**src/rtl/act_pwl_simd.sv**
```systemverilog
// act_pwl_simd: LANES-wide piecewise-linear tanh/sigmoid, 3-stage valid/ready pipeline
// Ports: clk, rst (sync, active-high); in_valid/in_ready/in_mode/in_data input beat;
//   out_valid/out_ready/out_mode/out_data output beat. Lane k sits at [k*DATA_W +: DATA_W],
//   signed Q(DATA_W-FRAC_W).FRAC_W. Macro ACT_PWL_SIGMOID_EN enables sigmoid (in_mode=1);
//   without it every beat is tanh and out_mode is 0.
module act_pwl_simd #(
  parameter int LANES  = 2,
  parameter int DATA_W = 16,
  parameter int FRAC_W = 11
) (
  input  logic                    clk,
  input  logic                    rst,
  input  logic                    in_valid,
  output logic                    in_ready,
  input  logic                    in_mode,
  input  logic [LANES*DATA_W-1:0] in_data,
  output logic                    out_valid,
  input  logic                    out_ready,
  output logic                    out_mode,
  output logic [LANES*DATA_W-1:0] out_data
);
  localparam real SCALE = real'(1 << FRAC_W);
  localparam logic signed [DATA_W-1:0] LIM  = DATA_W'((1 << FRAC_W) - 1);
  localparam logic signed [DATA_W-1:0] HALF = DATA_W'(1 << (FRAC_W - 1));
  localparam logic signed [DATA_W-1:0] MIN  = {1'b1, {(DATA_W-1){1'b0}}};
  localparam logic signed [DATA_W-1:0] MAX  = {1'b0, {(DATA_W-1){1'b1}}};
  localparam logic [2*DATA_W-1:0] RND = (2*DATA_W)'(1 << (FRAC_W - 1));
  function automatic real th(input int k);
    case (k)
      1: return 0.46211715726000974;
      2: return 0.76159415595576489;
      3: return 0.90514825364486640;
      4: return 0.96402758007581690;
      5: return 0.98661429815143030;
      6: return 0.99505475368673050;
      default: return 0.0;
    endcase
  endfunction
  // chord through tanh at 0.5k and 0.5(k+1): slope 2*(Tb-Ta), intercept Ta - slope*0.5k
  function automatic logic [DATA_W-1:0] m_q(input int k);
    return k < 6 ? DATA_W'($rtoi((th(k + 1) - th(k)) * 2.0 * SCALE + 0.5)) : '0;
  endfunction
  function automatic logic [DATA_W-1:0] c_q(input int k);
    return k < 6 ? DATA_W'($rtoi((th(k) - (th(k + 1) - th(k)) * real'(k)) * SCALE + 0.5)) : '0;
  endfunction
  localparam logic [DATA_W-1:0] M_TAB [8] = '{m_q(0), m_q(1), m_q(2), m_q(3), m_q(4), m_q(5), m_q(6), m_q(7)};
  localparam logic [DATA_W-1:0] C_TAB [8] = '{c_q(0), c_q(1), c_q(2), c_q(3), c_q(4), c_q(5), c_q(6), c_q(7)};
  logic adv, mode_in, v1, v2, m1, m2;
`ifdef ACT_PWL_SIGMOID_EN
  assign mode_in = in_mode;
`else
  logic unused_mode;
  assign unused_mode = in_mode;
  assign mode_in = 1'b0;
`endif
  assign adv = ~out_valid | out_ready;
  assign in_ready = adv;
  always_ff @(posedge clk)
    if (rst) begin
      v1 <= 1'b0;
      v2 <= 1'b0;
      out_valid <= 1'b0;
      out_mode <= 1'b0;
    end else if (adv) begin
      v1 <= in_valid;
      v2 <= v1;
      out_valid <= v2;
      out_mode <= m2;
    end
  always_ff @(posedge clk)
    if (adv) begin
      m1 <= mode_in;
      m2 <= m1;
    end
  genvar k;
  for (k = 0; k < LANES; k++) begin : g_lane
    logic signed [DATA_W-1:0] x, xe, s2_t, y, yc, res;
    logic [DATA_W-1:0] mag, s1_mag, t, out_r;
    logic [2:0] seg, s1_seg;
    logic [2*DATA_W-1:0] prod;
    logic s1_neg, s2_neg;
    always_comb begin
      x = in_data[k*DATA_W +: DATA_W];
      xe = mode_in ? (x >>> 1) : x;
      mag = xe[DATA_W-1] ? (xe == MIN ? MAX : -xe) : xe;
      seg = '0;
      for (int j = 1; j < 7; j++) if (mag >= DATA_W'(j << (FRAC_W - 1))) seg = 3'(j);
    end
    always_comb begin
      prod = {{DATA_W{1'b0}}, M_TAB[s1_seg]} * {{DATA_W{1'b0}}, s1_mag};
      t = s1_seg == 3'd6 ? LIM : DATA_W'((prod + RND) >> FRAC_W) + C_TAB[s1_seg];
    end
`ifdef ACT_PWL_SIGMOID_EN
    logic signed [DATA_W-1:0] ys;
`endif
    always_comb begin
      y = s2_neg ? -s2_t : s2_t;
      yc = y > LIM ? LIM : (y < -LIM ? -LIM : y);
`ifdef ACT_PWL_SIGMOID_EN
      ys = (yc >>> 1) + HALF;
      res = m2 ? (ys < 0 ? '0 : (ys > LIM ? LIM : ys)) : yc;
`else
      res = yc;
`endif
    end
    always_ff @(posedge clk)
      if (adv) begin
        s1_neg <= xe[DATA_W-1];
        s1_mag <= mag;
        s1_seg <= seg;
        s2_neg <= s1_neg;
        s2_t <= t;
      end
    always_ff @(posedge clk)
      if (rst) out_r <= '0;
      else if (adv) out_r <= res;
    assign out_data[k*DATA_W +: DATA_W] = out_r;
  end
endmodule
```
**config.mk**
```make
export PLATFORM = ihp-sg13g2
export DESIGN_NAME = act_pwl_simd
export DESIGN_NICKNAME = d
export VERILOG_FILES = /design/src/rtl/act_pwl_simd.sv
export SDC_FILE = /design/constraint.sdc
export NUM_CORES = 1
export LEC_CHECK = 0
export ABC_AREA = 1
export ABC_CLOCK_PERIOD_IN_PS = 4400
export BUFFER_PORTS_ARGS = -buffer_cell sg13g2_buf_1
export CAP_MARGIN = 15
export CELL_PAD_IN_SITES_DETAIL_PLACEMENT = 0
export CELL_PAD_IN_SITES_GLOBAL_PLACEMENT = 1
export CORE_MARGIN = 20
export CORE_UTILIZATION = 44
export DETAILED_ROUTE_END_ITERATION = 6
export PLACE_DENSITY = 0.8
export SKIP_LAST_GASP = 1
export SLEW_MARGIN = 0
export SYNTH_ARGS = -nofsm -noshare
export SYNTH_HDL_FRONTEND = slang
export SYNTH_SLANG_ARGS = --single-unit
```
**constraint.sdc**
```tcl
create_clock -name clk -period 4.4 [get_ports clk]
set_input_delay 0.22 -clock clk [delete_from_list [all_inputs] [get_ports clk]]
set_output_delay 0.22 -clock clk [all_outputs]
set_load 0.02 [all_outputs]
```
==> results.cfg, run 1 <==
[outcome]
outcome = finished, violations left
violations = max-fanout violations

[yosys]
synth-main-ff-cell = dfrbpq_1
synth_mux_area_share_pct = 0
synth-xor-area-share_pct = 18.6
syn_area_sq_um = 36000
synthDistinctLibCells = 37
avgSynthCellArea_sq_um = 10.3
synth.largest_area_cell = nand2_1
netlist_top_cells_count = nand2_1, inv_1, nor2_1
synth_compound_area_share_pct = 12.9
ys_seq_area_share_pct = 13.5
ys_warn_count = 1
synth_cells = 3497
synth_comb_area_leader = simple AND/OR/NAND/NOR gates
synth-simple-area-share_pct = 43.5
synth_top_area_share_pct = 13.5
synth.most_common_cell = nand2_1
synth.area.top_cells = nand2_1, dfrbpq_1, xnor2_1
synth_seq_cells = 99

[floorplan]
nWellTaps = 0
core_sq_um = 79900
initial_core_util_pct = 45.1
die_x_um = 326
rows = 74
die_area_sq_um = 106000
pin_count = 72
die_h_um = 326

[placed_design]
dpl_worst_slack_ns = 0.0887
numPortBuffers = 69
post_dp_cell_area_sq_um = 37000
gp_congestion = 0.516
hpwl_um = 65700

[cts]
cts.sinks = 99
cts_tree = built
cts_root_buf = buf_16
numCtsBuffers = 17
htreeDepth = 4
cts_max_path_buffers = 2
clk_pin_slew_ns = 0.03
clk_latency_ns = 0.24

[sta]
skew_ns = 0.0227
fin_hold_ws_ns = 0.205
fin_ws_ns = 0.278
slew_headroom_pct = 86.9
drv_slew = 0
worst_pin_slew_ns = 0.329
fmax_mhz = 243
drv_fanout = 1
min_period_ns = 4.12
setup_violations = 0
finalCritPeriodShare_pct = 93.7
hold_viol = 0

[setup_path]
cp_slowest_cell = dfrbpq_2
endpoint_kind = flip-flop
reg2regPathDepth = 44
cp-start-kind = flip-flop
critical_path_class = flip-flop to flip-flop
crit_required_ns = 4.53
r2r_end = g_lane[1].s2_t[11]
r2r_slack_ns = 0.28
cp_max_fo = 8
path_common_cell = nand2_2
r2r_start = g_lane[1].s1_seg[2]
crit_path_max_incr_delay_ns = 0.25
crit_arrival_ns = 4.25

[route]
ant_nets = 0
vias_per_cell = 5.57
drt_iter0_drc = 1049
drtPass1Iterations = 4
wl_per_cell_um = 19.9
vias = 21552
drt_wl_total_um = 77100
drc = 0

[global_routing]
grt_pass1_wl_um = 120000
grt_pass1_vias = 20570
grt_max_degree = 17
grt.overflow.total = 0
antenna_found_initial = 0
track_usage_pct = 9.23

[power]
p_leak_uw = 2.63
ir_worst_vdd_uv = 8320
total_power_uw = 6130
powerDensity_nw_per_um2 = 157

[min_path]
hold_class = input port to flip-flop
hold_path.startpoint = rst
hold_path_depth = 2
min_to = g_lane[1].out_r[9]

[layout]
layout-drive-gt1-share_pct = 9.28
utilization_pct = 49.0
area_delta_synth_final_pct = 8.73
fin_area_sq_um = 39100
diodes = 0
final_nets = 3893

[flow_run]
drv_cap = 0
==> what timing repair did <==
item	in CTS	in global routing
endpoints found under the setup margin	0	18
hold buffers	0	0
setup buffers	0	119
resized for setup	0	95
==> metal layers <==
layer	GRT usage, %	routed length [um]
Metal2	22.7	40900
Metal3	14.5	32300
Metal4	0.549	3940
Metal5	0	36
==> cells by family (layout without fill, tap and decap cells) <==
| family | count (synthesis) | count (layout) |
|---|---|---|
| AOI/OAI and AO/OA | 481 | 481 |
| and+or+nand+nor | 1879 | 1879 |
| other | 2 | 100 |
| buffers and inverters | 575 | 847 |
| xor gates and xnor gates | 461 | 461 |
| DFF | 99 | 99 |
==> where the power goes <==
part	internal (uW)	switching [uW]	total (uW)
clock	567	313	882
combinational	1540	2240	3780
sequential	1380	78.7	1460
==> placed cells by master, fill, tap and decap left out, types with 99 or more instances in the layout <==
master      n
a21oi_1   243
buf_1     330
inv_1     425
nand2_1   646
nand2_2   159
nand2b_1  110
nand3_1   308
nor2_1    359
nor2b_1   107
o21ai_1   122
tiehi      99
xnor2_1   300
xor2_1    161
==> how the worst max path moves through the flow <==
| stage | from | endpoint | slack [ns] | depth (start not counted) |
|---|---|---|---|---|
| 3_3_place_gp | g_lane[0].s1_seg[0] | g_lane[0].s2_t[12] | 0.17 | 40 |
| 3_5_place_dp | g_lane[1].s1_seg[2] | g_lane[1].s2_t[12] | 0.09 | 45 |
| 2_1_floorplan | g_lane[0].s1_seg[2] | g_lane[0].s2_t[12] | 0.69 | 45 |
| 4_1_cts | g_lane[0].s1_seg[0] | g_lane[0].s2_t[12] | 0.11 | 42 |
| 5_1_grt | g_lane[0].s1_seg[0] | g_lane[0].s2_t[12] | -0.09 | 45 |
| 6_report | g_lane[1].s1_seg[2] | g_lane[1].s2_t[11] | 0.28 | 44 |
==> flip-flops by register name, summed over array words and instances (netlist names) <==
| register | count |
|---|---|
| g_lane.s2_t | 32 |
| g_lane.s1_mag | 30 |
| g_lane.out_r | 24 |
| g_lane.s1_seg | 6 |
| g_lane.s1_neg | 2 |
| g_lane.s2_neg | 2 |
| out_valid | 1 |
| v1 | 1 |
| v2 | 1 |
==> per-stage QoR <==
step           std cells  TNS [ns]
6_report            3867         0
4_1_cts             3749         0
2_1_floorplan       3595         0
5_1_grt             3867    -0.519
3_5_place_dp        3719         0
3_3_place_gp        3719         0
==> layout make-up <==
class | count | area, sq um
fill | 5328 | 40700
timing repair buffer | 374 | 2990
sequential | 99 | 4860
clock inverter | 13 | 70.8
tie | 100 | 726
clock buffer | 17 | 771
inverter | 443 | 2510
multi-input combinational | 2821 | 27200
==> critical path, delay by kind of cell (launching register included) <==
| family | cells | cell delay, ns |
|---|---|---|
| DFF | 1 | 0.25 |
| and+or+nand+nor | 38 | 3.15 |
| AOI/OAI and AO/OA | 1 | 0.09 |
| buffers and inverters | 5 | 0.52 |
Note: power is estimated with default switching activity, not from simulation.
==> inputs of run 2 (changes only) <==
Settings changed: ABC_AREA 1 to not set, PLACE_DENSITY 0.8 to 0.78.
==> run 2 against run 1 <==
The flow finishes with violations (max-fanout violations, negative setup slack). Count of clock-buffer cells in the layout did not move. Non-clock buffer count increased by 699. Worst hold slack got worse by 0.032 ns. Die area increased by 20%. Flip-flop and latch count stayed put. Largest cell class unchanged. Largest power group unchanged. Register-to-register slack worse by 0.38 ns.
==> results.cfg, run 2 <==
[outcome]
outcome = finished, violations left
violations = max-fanout violations, negative setup slack

[sta]
finalCritPeriodShare_pct = 102
worst_pin_slew_ns = 0.487
fin_ws_ns = -0.0985
setup_violations = 6
fin_hold_ws_ns = 0.173
min_period_ns = 4.50
drv_slew = 0
hold_viol = 0
slew_headroom_pct = 80.6
rsz0062_at_grt = yes
fmax_mhz = 222
drv_fanout = 1
skew_ns = 0.0316

[layout]
multi_input_comb_area_sq_um = 34000
fin_area_sq_um = 50200
fillCellCount = 6420
fin_cells = 4762
top_regs = g_lane.s2_t (32), g_lane.s1_mag (30), g_lane.out_r (24)
layout_common_cells = buf_1, o21ai_1, nand2_1
largest_reg_flops = 32
layout-drive-gt1-share_pct = 6.93
max_flop_register = g_lane.s2_t
diodes = 0
area_delta_synth_final_pct = 12.9
final_nets = 4788
final-seq-area_sq_um = 4880
layout_commonest_cell = buf_1

[setup_path]
crit_path_max_incr_delay_ns = 0.28
cp_max_fo = 8
crit_arrival_ns = 4.63
crit_required_ns = 4.53
cp-start-kind = flip-flop
endpoint_kind = flip-flop
path_common_cell = buf_2
critical_path_class = flip-flop to flip-flop
cp_slowest_cell = dfrbpq_1

[floorplan]
initial_core_util_pct = 44.7
rows = 83
nWellTaps = 0
core_sq_um = 99500
die_area_sq_um = 128000
die_x_um = 358
pin_count = 72
die_h_um = 358

[global_routing]
grt.overflow.total = 0
grt_pass1_vias = 27957
track_usage_pct = 11.9
antenna_found_initial = 2
grt_max_degree = 17
grt_pass1_wl_um = 182000

[power]
p_leak_uw = 3.25
powerDensity_nw_per_um2 = 127
ir_worst_vdd_uv = 4150

[flow_run]
drv_cap = 0

[placed_design]
gp_congestion = 0.519
post_dp_cell_area_sq_um = 47500
numPortBuffers = 69
dp_cells = 4599
hpwl_um = 100000

[yosys]
synth_seq_cells = 99
synthDistinctLibCells = 40
ys_warn_count = 1
syn_area_sq_um = 44400
synth.largest_area_cell = dfrbpq_1
synth_top_area_share_pct = 10.9
avgSynthCellArea_sq_um = 10.9
netlist_top_cells_count = o21ai_1, nand2_1, nor2_1
ys_seq_area_share_pct = 10.9
synth_cells = 4094
synth-main-ff-cell = dfrbpq_1
synth.most_common_cell = o21ai_1
synth.area.top_cells = dfrbpq_1, xnor2_1, o21ai_1

[cts]
cts.sinks = 99
cts_root_buf = buf_16
htreeDepth = 4
cts_tree = built
clk_pin_slew_ns = 0.03
cts_max_path_buffers = 2
clk_latency_ns = 0.25
ctsHoldBuffers = 0
numCtsBuffers = 17

[route]
vias_per_cell = 6.39
drc = 0
drtPass1Iterations = 5
wl_per_cell_um = 25.4
drt_iter0_drc = 2197
ant_nets = 0
vias = 30421
drt_wl_total_um = 121000

[min_path]
hold_class = input port to flip-flop
run 2: cell types whose count changed in the layout (fill, tap and decap cells not counted), moves of 124 or more:
cell      previous run  this run
a221oi_1             1       125
buf_1              330       868
buf_2               22       147
inv_1              425       169
nand2_1            646       369
nand2_2            159         9
nand3_1            308       154
o21ai_1            122       433
run 2: path summary, 6_finish.rpt:
| path | start | cells past startpoint | slack (ns) | endpoint |
|---|---|---|---|---|
| hold / removal | in_data[0] | 3 | 0.17 | g_lane[0].s1_mag[0] |
| hold reg to reg | g_lane[0].s2_t[11] | 2 | 0.30 | g_lane[0].s2_t[11] |
| setup / recovery | g_lane[0].s1_seg[2] | 34 | -0.1 | g_lane[0].s2_t[12] |
| setup reg to reg | g_lane[0].s1_seg[2] | 34 | -0.1 | g_lane[0].s2_t[12] |
run 2: worst max-delay path: cells and delay by family (launching register included):
family | cells | cell delay, ns
AO/OA/AOI/OAI | 13 | 1.41
multiplexers | 1 | 0.19
flip-flops | 1 | 0.28
AND/OR/NAND/NOR | 5 | 0.74
XOR/XNOR | 4 | 0.51
buffers and inverters | 11 | 1.29
run 2: final cells by class:
class | instances | share of cell area (%)
multi-input cells | 3297 | 67.9
repair buffers | 1073 | 17.5
flip-flops and latches | 99 | 9.73
inverters | 163 | 1.80
clock buffers | 17 | 1.54
tie cells | 100 | 1.45
clock inverters | 13 | 0.141
run 2: stage by stage:
step	setup TNS, ns	setup slack [ns]	power, uW	utilization, %
6_report	-0.412	-0.0985	6390	50.4
5_1_grt	-2.78	-0.369	6850	50.4
4_1_cts	0	0.00322	6140	48.6
3_5_place_dp	-0.424	-0.106	5190	47.7
3_3_place_gp	-0.0924	-0.0419	5140	47.7
2_1_floorplan	0	0.299	4230	-
run 2: kinds of logic (layout without fill, tap and decap cells):
| family | after synthesis | in the layout | share of synthesized area, % |
|---|---|---|---|
| compound gates | 1139 | 1139 | 26.4 |
| flops | 99 | 99 | 10.9 |
| mux | 55 | 55 | 2.29 |
| xor+xnor | 469 | 469 | 15.3 |
| simple gates | 1634 | 1634 | 31.7 |
| buf+inv | 696 | 1266 | 13.4 |
| other cells | 2 | 100 | 0.0327 |
run 2: power breakdown:
part	switching [uW]	internal, uW
clock network	340	568
registers	89.7	1430
logic	2280	1680
total	2710	3680
run 2: timing repair:
action,4_1_cts,5_1_grt
endpoints found under the setup margin,6,17
cloned,0,0
setup buffers,7,126
gates resized for setup,3,187
pin swaps,6,166
run 2: per-layer routing:
layer / track usage (%) / wire, um
Metal2: 29.9 / 60000
Metal3: 18.3 / 51000
Metal4: 0.454 / 9650
Metal5: 0 / 165
==> inputs of run 3 (changes only) <==
Settings changed: BUFFER_PORTS_ARGS -buffer_cell sg13g2_buf_1 to -buffer_cell sg13g2_buf_2.
==> run 3 against run 2 <==
The flow still finishes with violations (max-fanout violations, negative setup slack). Highest routed layer unchanged. Worst setup slack improved by 0.027 ns. Sequential power barely moved. Via count decreased by 0.12%. Register-to-register slack improved by 0.03 ns. Routed wire length is 0.94% higher. Core utilization barely moved. Critical path type unchanged. Critical path depth is the same.
==> results.cfg, run 3 (synthesis gave the netlist of run 2 again) <==
[outcome]
outcome = finished, violations left
violations = max-fanout violations, negative setup slack

[sta]
fin_hold_ws_ns = 0.151
skew_ns = 0.0152
setup_tns_ns = -0.186
drv_slew = 0
fin_ws_ns = -0.0720
slew_headroom_pct = 80.3
drv_fanout = 1
fmax_mhz = 224
min_period_ns = 4.47
rsz0062_at_grt = yes
finalCritPeriodShare_pct = 102
hold_viol = 0
setup_violations = 4
worst_pin_slew_ns = 0.493

[route]
wl_per_cell_um = 25.8
drt_wl_total_um = 122000
vias = 30383
routed-wl-metal4_um = 9730
drt_iter0_drc = 2207
wl_metal3_um = 50800
ant_nets = 0
vias_per_cell = 6.43
wl_metal2_um = 61100
drtPass1Iterations = 5
drc = 0

[layout]
area_delta_synth_final_pct = 12.8
utilization_pct = 50.4
diodes = 0
largest_reg_flops = 32
top_regs = g_lane.s2_t (32), g_lane.s1_mag (30), g_lane.out_r (24)
layout-drive-gt1-share_pct = 9.00
fillCellCount = 6408
max_flop_register = g_lane.s2_t
layout_commonest_cell = buf_1
fin_cells = 4722
layout_common_cells = buf_1, o21ai_1, nand2_1
final_nets = 4748

[cts]
clk_latency_ns = 0.24
cts.sinks = 99
htreeDepth = 4
ctsHoldBuffers = 0
cts_tree = built
numCtsBuffers = 17
cts_root_buf = buf_16
cts_max_path_buffers = 2
clk_pin_slew_ns = 0.03

[global_routing]
grt.overflow.total = 0
grt_pass1_vias = 27960
track_usage_pct = 11.9
grt_max_degree = 17
antenna_found_initial = 1
grt_pass1_wl_um = 182000

[floorplan]
die_x_um = 358
pin_count = 72
initial_core_util_pct = 44.7
die_area_sq_um = 128000
nWellTaps = 0
rows = 83
core_sq_um = 99500
die_h_um = 358

[setup_path]
cp_slowest_cell = dfrbpq_2
crit_arrival_ns = 4.60
cp-start-kind = flip-flop
reg2regPathDepth = 34
r2r_slack_ns = -0.07
r2r_end = g_lane[0].s2_t[12]
crit_path_max_incr_delay_ns = 0.25
critical_path_class = flip-flop to flip-flop
crit_required_ns = 4.53
cp_max_fo = 8
r2r_start = g_lane[0].s1_seg[2]
path_common_cell = buf_2
endpoint_kind = flip-flop

[placed_design]
numPortBuffers = 69
gp_congestion = 0.527
hpwl_um = 101000
dpl_worst_slack_ns = -0.176
dp_cells = 4495

[min_path]
hold_class = input port to flip-flop
min_to = g_lane[1].out_r[4]
hold_path_depth = 2
hold_path.startpoint = rst

[power]
powerDensity_nw_per_um2 = 128
ir_worst_vdd_uv = 13900
p_leak_uw = 3.26

[flow_run]
drv_cap = 0
-- run 3: stage by stage --
stage	power, uW	instance area (sq um)
detailed placement	5120	47000
global placement	5090	47000
finish	6410	50100
CTS	6080	48000
floorplan	4230	45200
global route	6840	50100
-- run 3: final cells by class --
| class | instances | area, sq um | share of cell area (%) |
|---|---|---|---|
| flip-flops and latches | 99 | 4880 | 9.74 |
| multi-input cells | 3297 | 34000 | 67.9 |
| clock inverters | 13 | 70.8 | 0.141 |
| tie cells | 100 | 726 | 1.45 |
| clock buffers | 17 | 771 | 1.54 |
| repair buffers | 1033 | 8740 | 17.4 |
| inverters | 163 | 898 | 1.79 |
-- run 3: timing repair --
| action | in CTS | in global routing |
|---|---|---|
| resized for setup | 10 | 204 |
| setup buffers | 24 | 175 |
| setup endpoints to repair | 12 | 17 |
| pin swaps | 16 | 212 |
-- run 3: how the worst max path moves through the flow --
stage,startpoint,endpoint,depth (start not counted)
finish,g_lane[0].s1_seg[2],g_lane[0].s2_t[12],34
global route,g_lane[0].s1_mag[4],g_lane[0].s2_t[12],32
CTS,g_lane[0].s1_mag[4],g_lane[0].s2_t[12],32
detailed placement,g_lane[0].s1_seg[1],g_lane[0].s2_t[13],32
global placement,g_lane[0].s1_seg[1],g_lane[0].s2_t[12],32
floorplan,g_lane[1].s1_seg[0],g_lane[1].s2_t[13],35
-- run 3: routing by layer --
layer	part of all wire, %	GRT usage [%]	vias to the layer above
Metal1	-	-	15080
Metal2	50	29.9	13910
Metal3	42	18.1	1365
Metal4	8.0	0.583	28
Metal5	0.27	0.0641	-
-- run 3: power by group --
group,total (uW),switching (uW),internal (uW)
clock,917,347,568
sequential,1520,94.2,1430
combinational,3970,2270,1700
total,6410,2710,3690
-- run 3: critical path, delay by kind of cell (launching register included) --
family / cells / cell delay [ns]
AOI/OAI and AO/OA: 15 / 1.69
and+or+nand+nor: 3 / 0.39
buffers and inverters: 11 / 1.33
DFF: 1 / 0.25
xor gates and xnor gates: 4 / 0.51
muxes: 1 / 0.18
